## src/rtl/pdm_tx_pkg.sv

```systemverilog
// pdm_tx_pkg: shared state type, mid-scale constant and offset-binary helper for the PDM transmitter
package pdm_tx_pkg;

    typedef enum logic [1:0] {IDLE, RAMP_UP, RUN, RAMP_DN} state_t;

    localparam int DEF_DATA_W = 16;
    localparam int MID_SCALE  = 1 << (DEF_DATA_W - 1);

    // Two's complement to offset binary: flip the sign bit of a w-bit value.
    function automatic logic [31:0] to_offset(input logic [31:0] s, input int w);
        return s ^ (32'd1 << (w - 1));
    endfunction

endpackage

```

## src/rtl/pdm_mod_core.sv

```systemverilog
// pdm_mod_core: one-channel sigma-delta modulator turning a duty code into a PDM bit
//   clk, rst   : clock, synchronous active-high reset
//   tick       : advance the modulator by one PDM bit
//   clr        : hold integrators and outputs at their cleared values
//   code       : unsigned duty code, code/2^DATA_W is the mean density of ones
//   pdm, pdm_n : registered bitstream and its complement
//   PDM_TX_2ND_ORDER_EN selects a second-order loop instead of the first-order accumulator
module pdm_mod_core import pdm_tx_pkg::*; #(
    parameter int DATA_W = DEF_DATA_W
) (
    input  logic              clk,
    input  logic              rst,
    input  logic              tick,
    input  logic              clr,
    input  logic [DATA_W-1:0] code,
    output logic              pdm,
    output logic              pdm_n
);

`ifdef PDM_TX_2ND_ORDER_EN
    localparam int W1 = DATA_W + 3;
    localparam int W2 = DATA_W + 5;
    localparam logic signed [W1-1:0] MID = {4'b0001, {(DATA_W-1){1'b0}}};

    logic signed [W1-1:0] i1, i1_nxt, x, fb;
    logic signed [W2-1:0] i2, i2_nxt;

    // Error feedback is the quantised output mapped back to +/- mid-scale.
    always_comb begin
        x      = $signed({3'b000, code}) - MID;
        fb     = pdm ? MID : -MID;
        i1_nxt = i1 + x - fb;
        i2_nxt = i2 + {{2{i1_nxt[W1-1]}}, i1_nxt} - {{2{fb[W1-1]}}, fb};
    end

    always_ff @(posedge clk) begin
        if (rst || clr) begin
            i1    <= '0;
            i2    <= '0;
            pdm   <= 1'b0;
            pdm_n <= 1'b1;
        end else if (tick) begin
            i1    <= i1_nxt;
            i2    <= i2_nxt;
            pdm   <= !i2_nxt[W2-1];
            pdm_n <= i2_nxt[W2-1];
        end
    end
`else
    logic [DATA_W-1:0] acc;
    logic [DATA_W:0]   sum;

    // The carry out of the wrapped accumulator is the output bit.
    assign sum = {1'b0, acc} + {1'b0, code};

    always_ff @(posedge clk) begin
        if (rst || clr) begin
            acc   <= '0;
            pdm   <= 1'b0;
            pdm_n <= 1'b1;
        end else if (tick) begin
            acc   <= sum[DATA_W-1:0];
            pdm   <= sum[DATA_W];
            pdm_n <= !sum[DATA_W];
        end
    end
`endif

endmodule

```

## src/rtl/pdm_stereo_tx.sv

```systemverilog
// pdm_stereo_tx: stereo PDM transmitter with double-buffered sample input and pop-free ramping
//   clk, rst              : clock, synchronous active-high reset
//   en                    : ramp up and run when high, ramp down to idle when low
//   lft_smpl, rght_smpl   : signed sample pair, accepted when smpl_vld && smpl_rdy
//   smpl_vld, smpl_rdy    : input handshake; smpl_rdy is the registered pending-empty flag
//   lft_PDM(_n), rght_PDM(_n) : complementary PDM outputs per channel
//   running               : high only while modulating live audio
//   PDM_TX_2ND_ORDER_EN selects second-order modulators (see pdm_mod_core)
module pdm_stereo_tx import pdm_tx_pkg::*; #(
    parameter int DATA_W    = DEF_DATA_W,
    parameter int PDM_DIV   = 2,
    parameter int RAMP_STEP = 256
) (
    input  logic              clk,
    input  logic              rst,
    input  logic              en,
    input  logic [DATA_W-1:0] lft_smpl,
    input  logic [DATA_W-1:0] rght_smpl,
    input  logic              smpl_vld,
    output logic              smpl_rdy,
    output logic              lft_PDM,
    output logic              lft_PDM_n,
    output logic              rght_PDM,
    output logic              rght_PDM_n,
    output logic              running
);

    localparam int CW = PDM_DIV > 1 ? $clog2(PDM_DIV) : 1;
    localparam logic [CW-1:0] DIV_LAST = CW'(PDM_DIV - 1);
    localparam logic [DATA_W-1:0] MID = (DATA_W == DEF_DATA_W) ? DATA_W'(MID_SCALE)
                                                                : {1'b1, {(DATA_W-1){1'b0}}};
    localparam logic [DATA_W-1:0] STEP = DATA_W'(RAMP_STEP);

    state_t            state, state_nxt;
    logic [CW-1:0]     cnt;
    logic              tick, accept, xfer, pend_full, idle;
    logic [DATA_W-1:0] ramp, ramp_nxt;
    logic [DATA_W-1:0] pend_l, pend_r, act_l, act_r, src_l, src_r, code_l, code_r;

    assign tick     = cnt == DIV_LAST;
    assign accept   = smpl_vld && !pend_full;
    assign xfer     = tick && pend_full;
    assign smpl_rdy = !pend_full;
    assign running  = state == RUN;
    assign idle     = state == IDLE;

    // Accept only into an empty pending slot, so accept and transfer never collide.
    always_ff @(posedge clk) begin
        if (rst) begin
            cnt       <= '0;
            pend_full <= 1'b0;
            pend_l    <= '0;
            pend_r    <= '0;
            act_l     <= '0;
            act_r     <= '0;
        end else begin
            cnt       <= tick ? '0 : cnt + 1'b1;
            pend_full <= accept || (pend_full && !tick);
            if (accept) begin
                pend_l <= lft_smpl;
                pend_r <= rght_smpl;
            end
            if (xfer) begin
                act_l <= pend_l;
                act_r <= pend_r;
            end
        end
    end

    always_ff @(posedge clk) begin
        if (rst) begin
            state <= IDLE;
            ramp  <= '0;
        end else begin
            state <= state_nxt;
            ramp  <= ramp_nxt;
        end
    end

    // en is honoured on any cycle; ramp position only moves on ticks.
    always_comb begin
        state_nxt = state;
        ramp_nxt  = ramp;
        case (state)
            IDLE:
                if (en) begin
                    state_nxt = RAMP_UP;
                    ramp_nxt  = '0;
                end
            RAMP_UP:
                if (!en) state_nxt = RAMP_DN;
                else if (tick) begin
                    state_nxt = ramp >= MID - STEP ? RUN : RAMP_UP;
                    ramp_nxt  = ramp >= MID - STEP ? MID : ramp + STEP;
                end
            RUN:
                if (!en) begin
                    state_nxt = RAMP_DN;
                    ramp_nxt  = MID;
                end
            RAMP_DN:
                if (en) state_nxt = RAMP_UP;
                else if (tick) begin
                    state_nxt = ramp <= STEP ? IDLE : RAMP_DN;
                    ramp_nxt  = ramp <= STEP ? '0 : ramp - STEP;
                end
        endcase
    end

    // In RUN a pair transferring on this tick is modulated on this same tick.
    always_comb begin
        src_l  = xfer ? pend_l : act_l;
        src_r  = xfer ? pend_r : act_r;
        code_l = idle ? '0 : running ? DATA_W'(to_offset(32'(src_l), DATA_W)) : ramp;
        code_r = idle ? '0 : running ? DATA_W'(to_offset(32'(src_r), DATA_W)) : ramp;
    end

    pdm_mod_core #(.DATA_W(DATA_W)) u_lft (
        .clk   (clk),
        .rst   (rst),
        .tick  (tick),
        .clr   (idle),
        .code  (code_l),
        .pdm   (lft_PDM),
        .pdm_n (lft_PDM_n)
    );

    pdm_mod_core #(.DATA_W(DATA_W)) u_rght (
        .clk   (clk),
        .rst   (rst),
        .tick  (tick),
        .clr   (idle),
        .code  (code_r),
        .pdm   (rght_PDM),
        .pdm_n (rght_PDM_n)
    );

endmodule

```

## config.mk

```make
export PLATFORM = ihp-sg13g2
export DESIGN_NAME = pdm_stereo_tx
export DESIGN_NICKNAME = d
export VERILOG_FILES = /design/src/rtl/pdm_tx_pkg.sv /design/src/rtl/pdm_mod_core.sv /design/src/rtl/pdm_stereo_tx.sv
export SDC_FILE = /design/constraint.sdc
export NUM_CORES = 1
export LEC_CHECK = 0
export BUFFER_PORTS_ARGS = -buffer_cell sg13g2_buf_4
export CORE_UTILIZATION = 55
export DETAILED_ROUTE_END_ITERATION = 8
export MAX_ROUTING_LAYER = Metal4
export PLACE_DENSITY = 0.78
export SKIP_CTS_REPAIR_TIMING = 1
export SLEW_MARGIN = 20
export SYNTH_ARGS = -nofsm -noshare
export SYNTH_HDL_FRONTEND = slang
export SYNTH_HIERARCHICAL = 1
export SYNTH_SLANG_ARGS = --single-unit
```

## constraint.sdc

```tcl
create_clock -name clk -period 2.3 [get_ports clk]
set_clock_uncertainty 0.2 [all_clocks]
set_input_delay 0 -clock clk [delete_from_list [all_inputs] [get_ports clk]]
set_output_delay 0 -clock clk [all_outputs]
set_load 0.03 [all_outputs]
```

==> results of run 1 <==
-- sequential cells by signal, summed over array words and instances, names as in the netlist --
name / cells
u_rght/pdm: 1
state: 2
act_l: 16
u_lft/pdm_n: 1
u_rght/pdm_n: 1
u_rght/acc: 16
ramp: 8
u_lft/pdm: 1
pend_r: 16
cnt: 1
u_lft/acc: 16
pend_l: 16
act_r: 16
pend_full: 1
-- worst max-delay path by stage --
stage / slack [ns] / cells after the start / to
6_report: 0.1 / 14 / u_rght/acc[14]$_SDFFE_PP0P_
5_1_grt: -0.02 / 14 / u_rght/acc[14]$_SDFFE_PP0P_
4_1_cts: -0.11 / 15 / u_rght/acc[14]$_SDFFE_PP0P_
3_5_place_dp: -0.1 / 16 / u_rght/acc[14]$_SDFFE_PP0P_
3_3_place_gp: 0.06 / 14 / u_lft/acc[10]$_SDFFE_PP0P_
2_1_floorplan: 0.006 / 13 / u_lft/acc[14]$_SDFFE_PP0P_
-- where the power goes --
group | total [mW] | internal, mW | switching [mW]
Clock | 1.57 | 1.04 | 0.527
Sequential | 2.71 | 2.69 | 0.0198
Combinational | 0.377 | 0.176 | 0.201
Total | 4.66 | 3.91 | 0.748
-- cells by family (layout without fill, tap and decap cells) --
| logic type | count (synthesis) | after routing |
|---|---|---|
| AND/OR/NAND/NOR | 382 | 382 |
| AO/OA/AOI/OAI | 151 | 151 |
| flip-flops | 112 | 112 |
| buffers and inverters | 79 | 224 |
| XOR/XNOR | 50 | 50 |
| multiplexers | 36 | 36 |
| other | 3 | 112 |
-- Yosys cell counts, drive strengths merged --
cell type	instances	area (um2)
nand2	135	979.8
dfrbpq	112	5487
a21oi	65	589.7
nor2	62	453.6
buf	42	339.3
nor2b	39	353.8
o21ai	39	353.8
and2	38	344.7
inv	37	201.4
mux2	36	653.2
xnor2	34	493.5
nand2b	21	190.5
a22oi	19	206.1
nor3	19	194.1
or2	19	172.4
a221oi	18	261.3
xor2	16	232.2
a21o	10	130.6
and3	10	127.0
nor4	9	108.9
nand3	6	54.43
nand3b	6	76.20
or3	6	76.20
nand4	5	54.43
and4	4	59.88
or4	3	43.55
tiehi	3	21.77
-- metal layers --
metal / GRT usage (%) / vias to the layer above / part of all wire, %
Metal5: - / - / 0
Metal4: 0.03974 / 0 / 5.1
Metal3: 13.95 / 181 / 43
Metal2: 21.54 / 2633 / 52
Metal1: - / 3218 / -
-- layout make-up --
type | instances | area, um2 | share of cell area [%]
clock buffer | 17 | 749.3 | 4.799
inverter | 37 | 217.7 | 1.394
multi-input combinational | 619 | 6294 | 40.31
sequential | 112 | 5489 | 35.15
tie | 112 | 812.9 | 5.206
timing repair buffer | 170 | 2052 | 13.14
-- metrics by stage --
stage / cell area, um2 / cells / util, %
after detailed placement: 13900 / 991 / 63.36
after global routing: 15610 / 1067 / 71.18
final: 15610 / 1067 / 71.18
after global placement: 13890 / 990 / 63.33
after floorplan: 13070 / 922 / -
after CTS: 14650 / 1008 / 66.77
-- worst max-delay path: stages (launching register included) --
cell and delay [ns]:
dfrbpq_2 0.18, nand2_2 0.05, buf_8 0.09, buf_4 0.11, mux2_1 0.18, and2_2 0.11, and3_1 0.09, o21ai_1 0.11
a21oi_2 0.09, a21o_2 0.15, a221oi_1 0.22, or2_1 0.16, xnor2_1 0.10, or3_1 0.17, a21oi_2 0.07
==> results.cfg, run 1 <==
[synthesis]
syn_inst = 813
synth-simple-area-share_pct = 26.83
avgSynthCellArea_um2 = 15.08
ys.warnings.count = 5
synth_xor_xnor_area_share_pct = 5.920
syn_area_um2 = 12260
synthMuxAreaShare_pct = 5.328
synth-compound-area-share_pct = 12.57
synth_comb_area_leader = simple AND/OR/NAND/NOR gates
ys_ff_latch = 112
ys_seq_area_share_pct = 44.76
yosysUniqueCellTypes = 34

[drt]
wl_metal2_um = 11660
drt-initial-drc-count = 352
wl_per_cell_um = 20.95
drc = 0
via_per_inst = 5.653
vias = 6032
dr.pass1.iters = 5
wl_metal4_um = 1145
detail-route-antenna-nets = 0
wl_um = 22350
metal3_length_um = 9545

[worst_hold_path]
min_path_type = in2reg
hold_path_end = pend_full$_SDFF_PP0_
min-delay-start = smpl_vld
worstHoldPathCells = 4

[clock_network]
cts_sinks = 112
path_clk_slew_ns = 0.03
cts_tree = built
cts_buffer_depth = 2
cts-root-buf = buf_8
htree_levels = 4
worstSkewPairLatency_ns = 0.30
cts_buffers = 17

[sta]
min_period_ns = 2.201
setup_slack_ns = 0.09861
max_slew.worst_pin.slew_ns = 0.4769
hold_violations = 0
drv_fanout = 1
timing.fmax_ghz = 0.4543
setup_violations = 0
holdWs_ns = 0.006442
finalCritPeriodShare_pct = 95.71
drv_slew = 0
finalSetupTns_ns = 0
slew_headroom_pct = 80.98
rsz0062_at_grt = yes

[setup_path]
arrival_ns = 2.18
crit_fanout = 7
r2r-start = pend_full$_SDFF_PP0_
ff2ff_setup_slack_ns = 0.1
crit_type = reg2reg
worstPathRequired_ns = 2.28
start_kind = register
reg2reg_to = u_rght/acc[14]$_SDFFE_PP0P_
r2r_cells = 14
crit_path_start = pend_full$_SDFF_PP0_
cp-end-kind = register

[die]
start_util_pct = 55.89
die_w_um = 184.3
die_h_um = 184.3
core_area_um2 = 21940
dieArea_um2 = 33970
taps = 0
io-pin-count = 42
rows = 39

[grt]
grt_pass1_wl_um = 34750
antenna_found_initial = 0
overflow = 0
grt_start_max_net_pins = 17
grt_pass1_vias = 5815
grt_util_all_layers_pct = 12.03

[outcome]
status = finished with violations
violations = fanout limit

[pwr]
power_density_nw_per_um2 = 298.2
finalPower_mw = 4.656
ir_drop_mv = 8.023
power.leakage_nw = 493.4

[finish]
layout_common_cells = 134 x nand2_1, 112 x tiehi, 111 x dfrbpq_1
drive_above_1_share_pct = 10.22
final_common_cell = nand2_1
fill_cells = 1018
n_antenna_cell = 0
finalNetCount = 1105
syn2layout_area_growth_pct = 27.36

[place]
place.gp.congestion = 0.6100
hpwlAfterDp_um = 16380
dp_slack_ns = -0.09957
port_buffers = 41

[job]
maxCapViolations = 0
(Power assumes the default switching activity.)
==> inputs of run 2 (changes only) <==
Settings changed: BUFFER_PORTS_ARGS -buffer_cell sg13g2_buf_4 to default, CORE_UTILIZATION 55 to 40, DONT_BUFFER_PORTS from default to 1, PLACE_DENSITY 0.78 to default.
==> run 2 against run 1 <==
The flow still finishes with violations (fanout limit). Sequential power hardly changed. Power grew 0.99%. Critical path depth up 2. Clock power hardly changed. Core utilization down 17 points. First-iteration DRC count is 21% lower. Hold slack better by 0.091 ns. Sequential share of layout area is 0.85 points lower. Via count is 1.0% higher. Flip-flop and latch count stayed put. Worst setup slack got worse by 0.017 ns. Critical endpoint is now u_rght/acc[11]$_SDFFE_PP0P_. Largest cell class unchanged.
==> results.cfg, run 2 (synthesis results as in run 1) <==
[grt]
grt_util_all_layers_pct = 9.345
grt_pass1_vias = 5703
antenna_found_initial = 0
overflow = 0
grt_pass1_wl_um = 34910
grt_start_max_net_pins = 82

[sta]
finalSetupTns_ns = 0
timing.fmax_ghz = 0.4509
finalCritPeriodShare_pct = 96.43
setup_violations = 0
hold_violations = 0
max_slew.worst_pin.slew_ns = 0.4838
drv_slew = 0
setup_slack_ns = 0.08210
min_period_ns = 2.218
holdWs_ns = 0.09760
rsz0062_at_grt = yes
drv_fanout = 3
slew_headroom_pct = 80.71

[job]
maxCapViolations = 0

[pwr]
swShare_pct = 16.51
ir_drop_mv = 6.647
comb_power_share_pct = 8.5
p_clk_share_pct = 33.9
internal_power_mw = 3.925
power.leakage_nw = 949.7
finalPower_mw = 4.702
switchingPower_mw = 0.7762
power_density_nw_per_um2 = 293.8
power_frac_seq_pct = 57.6

[place]
place.gp.congestion = 0.6114
port_buffers = 0
hpwlAfterDp_um = 16620
dp_slack_ns = -0.002416
placed_cells = 964
placed_area_um2 = 13390

[clock_network]
cts_sinks = 112
path_clk_slew_ns = 0.03
worstSkewPairLatency_ns = 0.31
cts-root-buf = buf_8
cts_tree = built
htree_levels = 4
cts_buffer_depth = 2
cts_buffers = 17

[drt]
wl_um = 23880
metal3_length_um = 10560
wl_metal4_um = 552
wl_per_cell_um = 21.79
drt-initial-drc-count = 279
via_per_inst = 5.561
detail-route-antenna-nets = 0
dr.pass1.iters = 6
wl_metal2_um = 12760
vias = 6095
drc = 0

[setup_path]
arrival_ns = 2.19
worstPathRequired_ns = 2.28
critPathBufInv = 4
cp-end-kind = register
crit_type = reg2reg
start_kind = register
critPathMaxStageDelay_ns = 0.19
crit_slowest_cell = dfrbpq_2
crit_chain = nand2_2, buf_8, buf_1, mux2_1, and2_2, a22oi_1, or2_1, a221oi_1, buf_2, buf_2, a21oi_2, a221oi_1, nand3b_1, and4_1, nor3_2, nand2b_1
crit_fanout = 3
r2r_cells = 16
crit_cells = 16
critical-path-top-delay-family = simple AND/OR/NAND/NOR gates

[worst_hold_path]
worstHoldPathCells = 2
min_path_type = reg2reg

[finish]
finalNetCount = 1134
n_antenna_cell = 0
fin_util_pct = 53.85
fin_area_um2 = 16000
final_cells = 1096
drive_above_1_share_pct = 6.113
final_common_cell = nand2_1
syn2layout_area_growth_pct = 30.53
layout_common_cells = 134 x nand2_1, 112 x tiehi, 111 x dfrbpq_1

[die]
io-pin-count = 42
die_h_um = 210.1
taps = 0
dieArea_um2 = 44130
rows = 45
start_util_pct = 41.25
core_area_um2 = 29720
die_w_um = 210.1

[outcome]
status = finished with violations
violations = fanout limit
-- run 2: cell types whose count changed in the layout (fill, tap and decap cells not counted), moves of 2 or more --
cell           before  now
dlygate4sd3_1      42   91
buf_4              45    4
buf_1              70   88
inv_1              30   34
inv_2               6    3
buf_2               7    9
-- run 2: path summary, 6_finish.rpt --
check,start,to,slack [ns]
max reg2reg,pend_full$_SDFF_PP0_,u_rght/acc[11]$_SDFFE_PP0P_,0.08
min reg2reg,pend_r[3]$_SDFFE_PP0P_,pend_r[3]$_SDFFE_PP0P_,0.1
min,pend_r[3]$_SDFFE_PP0P_,pend_r[3]$_SDFFE_PP0P_,0.1
max,pend_full$_SDFF_PP0_,u_rght/acc[11]$_SDFFE_PP0P_,0.08
-- run 2: area by class of cell --
type                    count  area (um2)
repair buffers            199        2451
multi-input cells         619        6294
clock buffers              17       749.3
tie cells                 112       812.9
fillers                  1672       13720
inverters                  37       206.8
flip-flops and latches    112        5489
-- run 2: worst reg2reg max path: stages, from the launching register on --
cell and delay (ns):
dfrbpq_2 0.19, nand2_2 0.08, buf_8 0.09, buf_1 0.07, mux2_1 0.14, and2_2 0.12
a22oi_1 0.07, or2_1 0.12, a221oi_1 0.13, buf_2 0.13, buf_2 0.09, a21oi_2 0.06
a221oi_1 0.14, nand3b_1 0.14, and4_1 0.19, nor3_2 0.05, nand2b_1 0.09
-- run 2: power by group through the flow --
stage,logic [mW],clock network [mW],registers (mW)
floorplan,0.203,0,2.73
global placement,0.261,0,2.73
detailed placement,0.262,0,2.73
CTS,0.263,1.63,2.71
global route,0.439,1.70,2.71
finish,0.398,1.60,2.71
-- run 2: per-layer routing --
metal / track usage [%] / vias up / part of all wire [%]
Metal5: - / - / 0
Metal4: 0.08002 / 0 / 2.3
Metal2: 15.98 / 2736 / 53
Metal1: - / 3279 / -
Metal3: 11.37 / 80 / 44
==> inputs of run 3 (changes only) <==
Settings changed: CORE_UTILIZATION 40 to 55, PLACE_DENSITY from default to 0.76.
==> run 3 against run 2 <==
Highest routed layer unchanged. Count of clock-buffer cells in the layout unchanged. Fmax decreased by 4.8%. Flip-flop and latch count unchanged. Non-clock buffer count decreased by 37. Design area decreased by 2.3%. Combinational power about the same. The run ends with hold timing, fanout limit, setup timing unresolved. Hold slack got worse by 0.10 ns. Clock power about the same.
==> results.cfg, run 3 (synthesis results as in run 1) <==
[outcome]
status = finished with violations
violations = hold timing, fanout limit, setup timing

[finish]
syn2layout_area_growth_pct = 27.56
final_common_cell = nand2_1
fin_util_pct = 71.29
fill_cells = 992
finalNetCount = 1097
drive_above_1_share_pct = 5.005
final_cells = 1059
fin_area_um2 = 15640
n_antenna_cell = 0
layout_common_cells = 134 x nand2_1, 112 x dfrbpq_1, 112 x tiehi

[worst_hold_path]
worstHoldPathCells = 3
min_path_type = in2reg

[drt]
via_per_inst = 5.790
vias = 6132
drc = 0
wl_um = 25020
dr.pass1.iters = 5
drt-initial-drc-count = 520
wl_per_cell_um = 23.63
detail-route-antenna-nets = 0

[sta]
drv_fanout = 3
slew_headroom_pct = 82.72
setup_violations = 1
hold_violations = 1
holdWs_ns = -0.003907
min_period_ns = 2.329
finalSetupTns_ns = -0.02852
rsz0062_at_grt = yes
finalCritPeriodShare_pct = 101.2
drv_slew = 0
setup_slack_ns = -0.02852
timing.fmax_ghz = 0.4295
max_slew.worst_pin.slew_ns = 0.4333

[clock_network]
cts_buffer_depth = 2
path_clk_slew_ns = 0.03
cts_tree = built
cts_buffers = 17
cts_sinks = 112
htree_levels = 4
cts-root-buf = buf_8
worstSkewPairLatency_ns = 0.31

[place]
place.gp.congestion = 0.6082
hpwlAfterDp_um = 15920
dp_slack_ns = 0.06997
placed_cells = 939
placed_area_um2 = 13180
port_buffers = 0

[grt]
grt_pass1_vias = 5610
grt_pass1_wl_um = 33960
overflow = 0
grt_util_all_layers_pct = 11.93
antenna_found_initial = 0
grt_start_max_net_pins = 82

[setup_path]
path_common_cell = buf_1
critPathMaxStageDelay_ns = 0.42
critPathCapture = pend_l[3]$_SDFFE_PP0P_
crit_slowest_cell = dlygate4sd3_1
start_kind = register
reg2reg_to = pend_l[3]$_SDFFE_PP0P_
crit_fanout = 8
arrival_ns = 2.31
ff2ff_setup_slack_ns = -0.03
cp-end-kind = register
worstPathRequired_ns = 2.28
r2r_cells = 8
crit_chain = buf_1, buf_1, nor2b_1, buf_1, nand2_1, dlygate4sd3_1, a21oi_1, dlygate4sd3_1
crit_path_start = pend_full$_SDFF_PP0_
crit_type = reg2reg
r2r-start = pend_full$_SDFF_PP0_

[pwr]
finalPower_mw = 4.701
ir_drop_mv = 17.98
power.leakage_nw = 497.4
power_density_nw_per_um2 = 300.6

[job]
maxCapViolations = 0

[die]
dieArea_um2 = 33970
taps = 0
rows = 39
die_h_um = 184.3
die_w_um = 184.3
io-pin-count = 42
core_area_um2 = 21940
start_util_pct = 55.89
run 3: changes by cell type in the layout (fill, tap and decap cells not counted), moves of 2 or more:
| cell | before | now |
|---|---|---|
| buf_4 | 4 | 2 |
| nor3_2 | 5 | 3 |
| nor3_1 | 14 | 16 |
| dlygate4sd3_1 | 91 | 89 |
| inv_2 | 3 | 1 |
| inv_1 | 34 | 36 |
| a21oi_2 | 5 | 3 |
| buf_1 | 88 | 58 |
| a21oi_1 | 60 | 62 |
| buf_8 | 7 | 3 |
run 3: layout make-up:
type / count / area, um2 / area share (%)
multi-input cells: 619 / 6263 / 40.05
flip-flops and latches: 112 / 5487 / 35.09
repair buffers: 162 / 2123 / 13.57
tie cells: 112 / 812.9 / 5.198
clock buffers: 17 / 749.3 / 4.792
inverters: 37 / 203.2 / 1.299
run 3: worst min path at each step:
stage                                    endpoint  slack, ns          start
after floorplan            pend_l[0]$_SDFFE_PP0P_      -0.09    lft_smpl[0]
after global placement    pend_l[11]$_SDFFE_PP0P_      -0.09   lft_smpl[11]
after detailed placement  pend_r[10]$_SDFFE_PP0P_      -0.09  rght_smpl[10]
after CTS                 pend_r[10]$_SDFFE_PP0P_      -0.42  rght_smpl[10]
after global routing      pend_l[15]$_SDFFE_PP0P_      -0.02   lft_smpl[15]
final                     pend_l[15]$_SDFFE_PP0P_     -0.004   lft_smpl[15]
run 3: routing by layer:
| layer | wire (um) | global-route usage [%] | vias to the layer above | share of wire [%] |
|---|---|---|---|---|
| Metal1 | - | - | 3199 | - |
| Metal2 | 13780 | 21.27 | 2765 | 55 |
| Metal3 | 10240 | 13.94 | 168 | 41 |
| Metal4 | 1006 | 0 | 0 | 4.0 |
| Metal5 | 0 | - | - | 0 |
run 3: critical path, delay by kind of cell (launching register included):
kind / cells / cell delay (ns)
simple gates: 2 / 0.48
compound gates: 1 / 0.08
buf+inv: 5 / 1.27
flops: 1 / 0.18
run 3: report_power, final:
part	switching [mW]	internal [mW]
logic	0.210	0.185
registers	0.0201	2.69
clock network	0.553	1.04
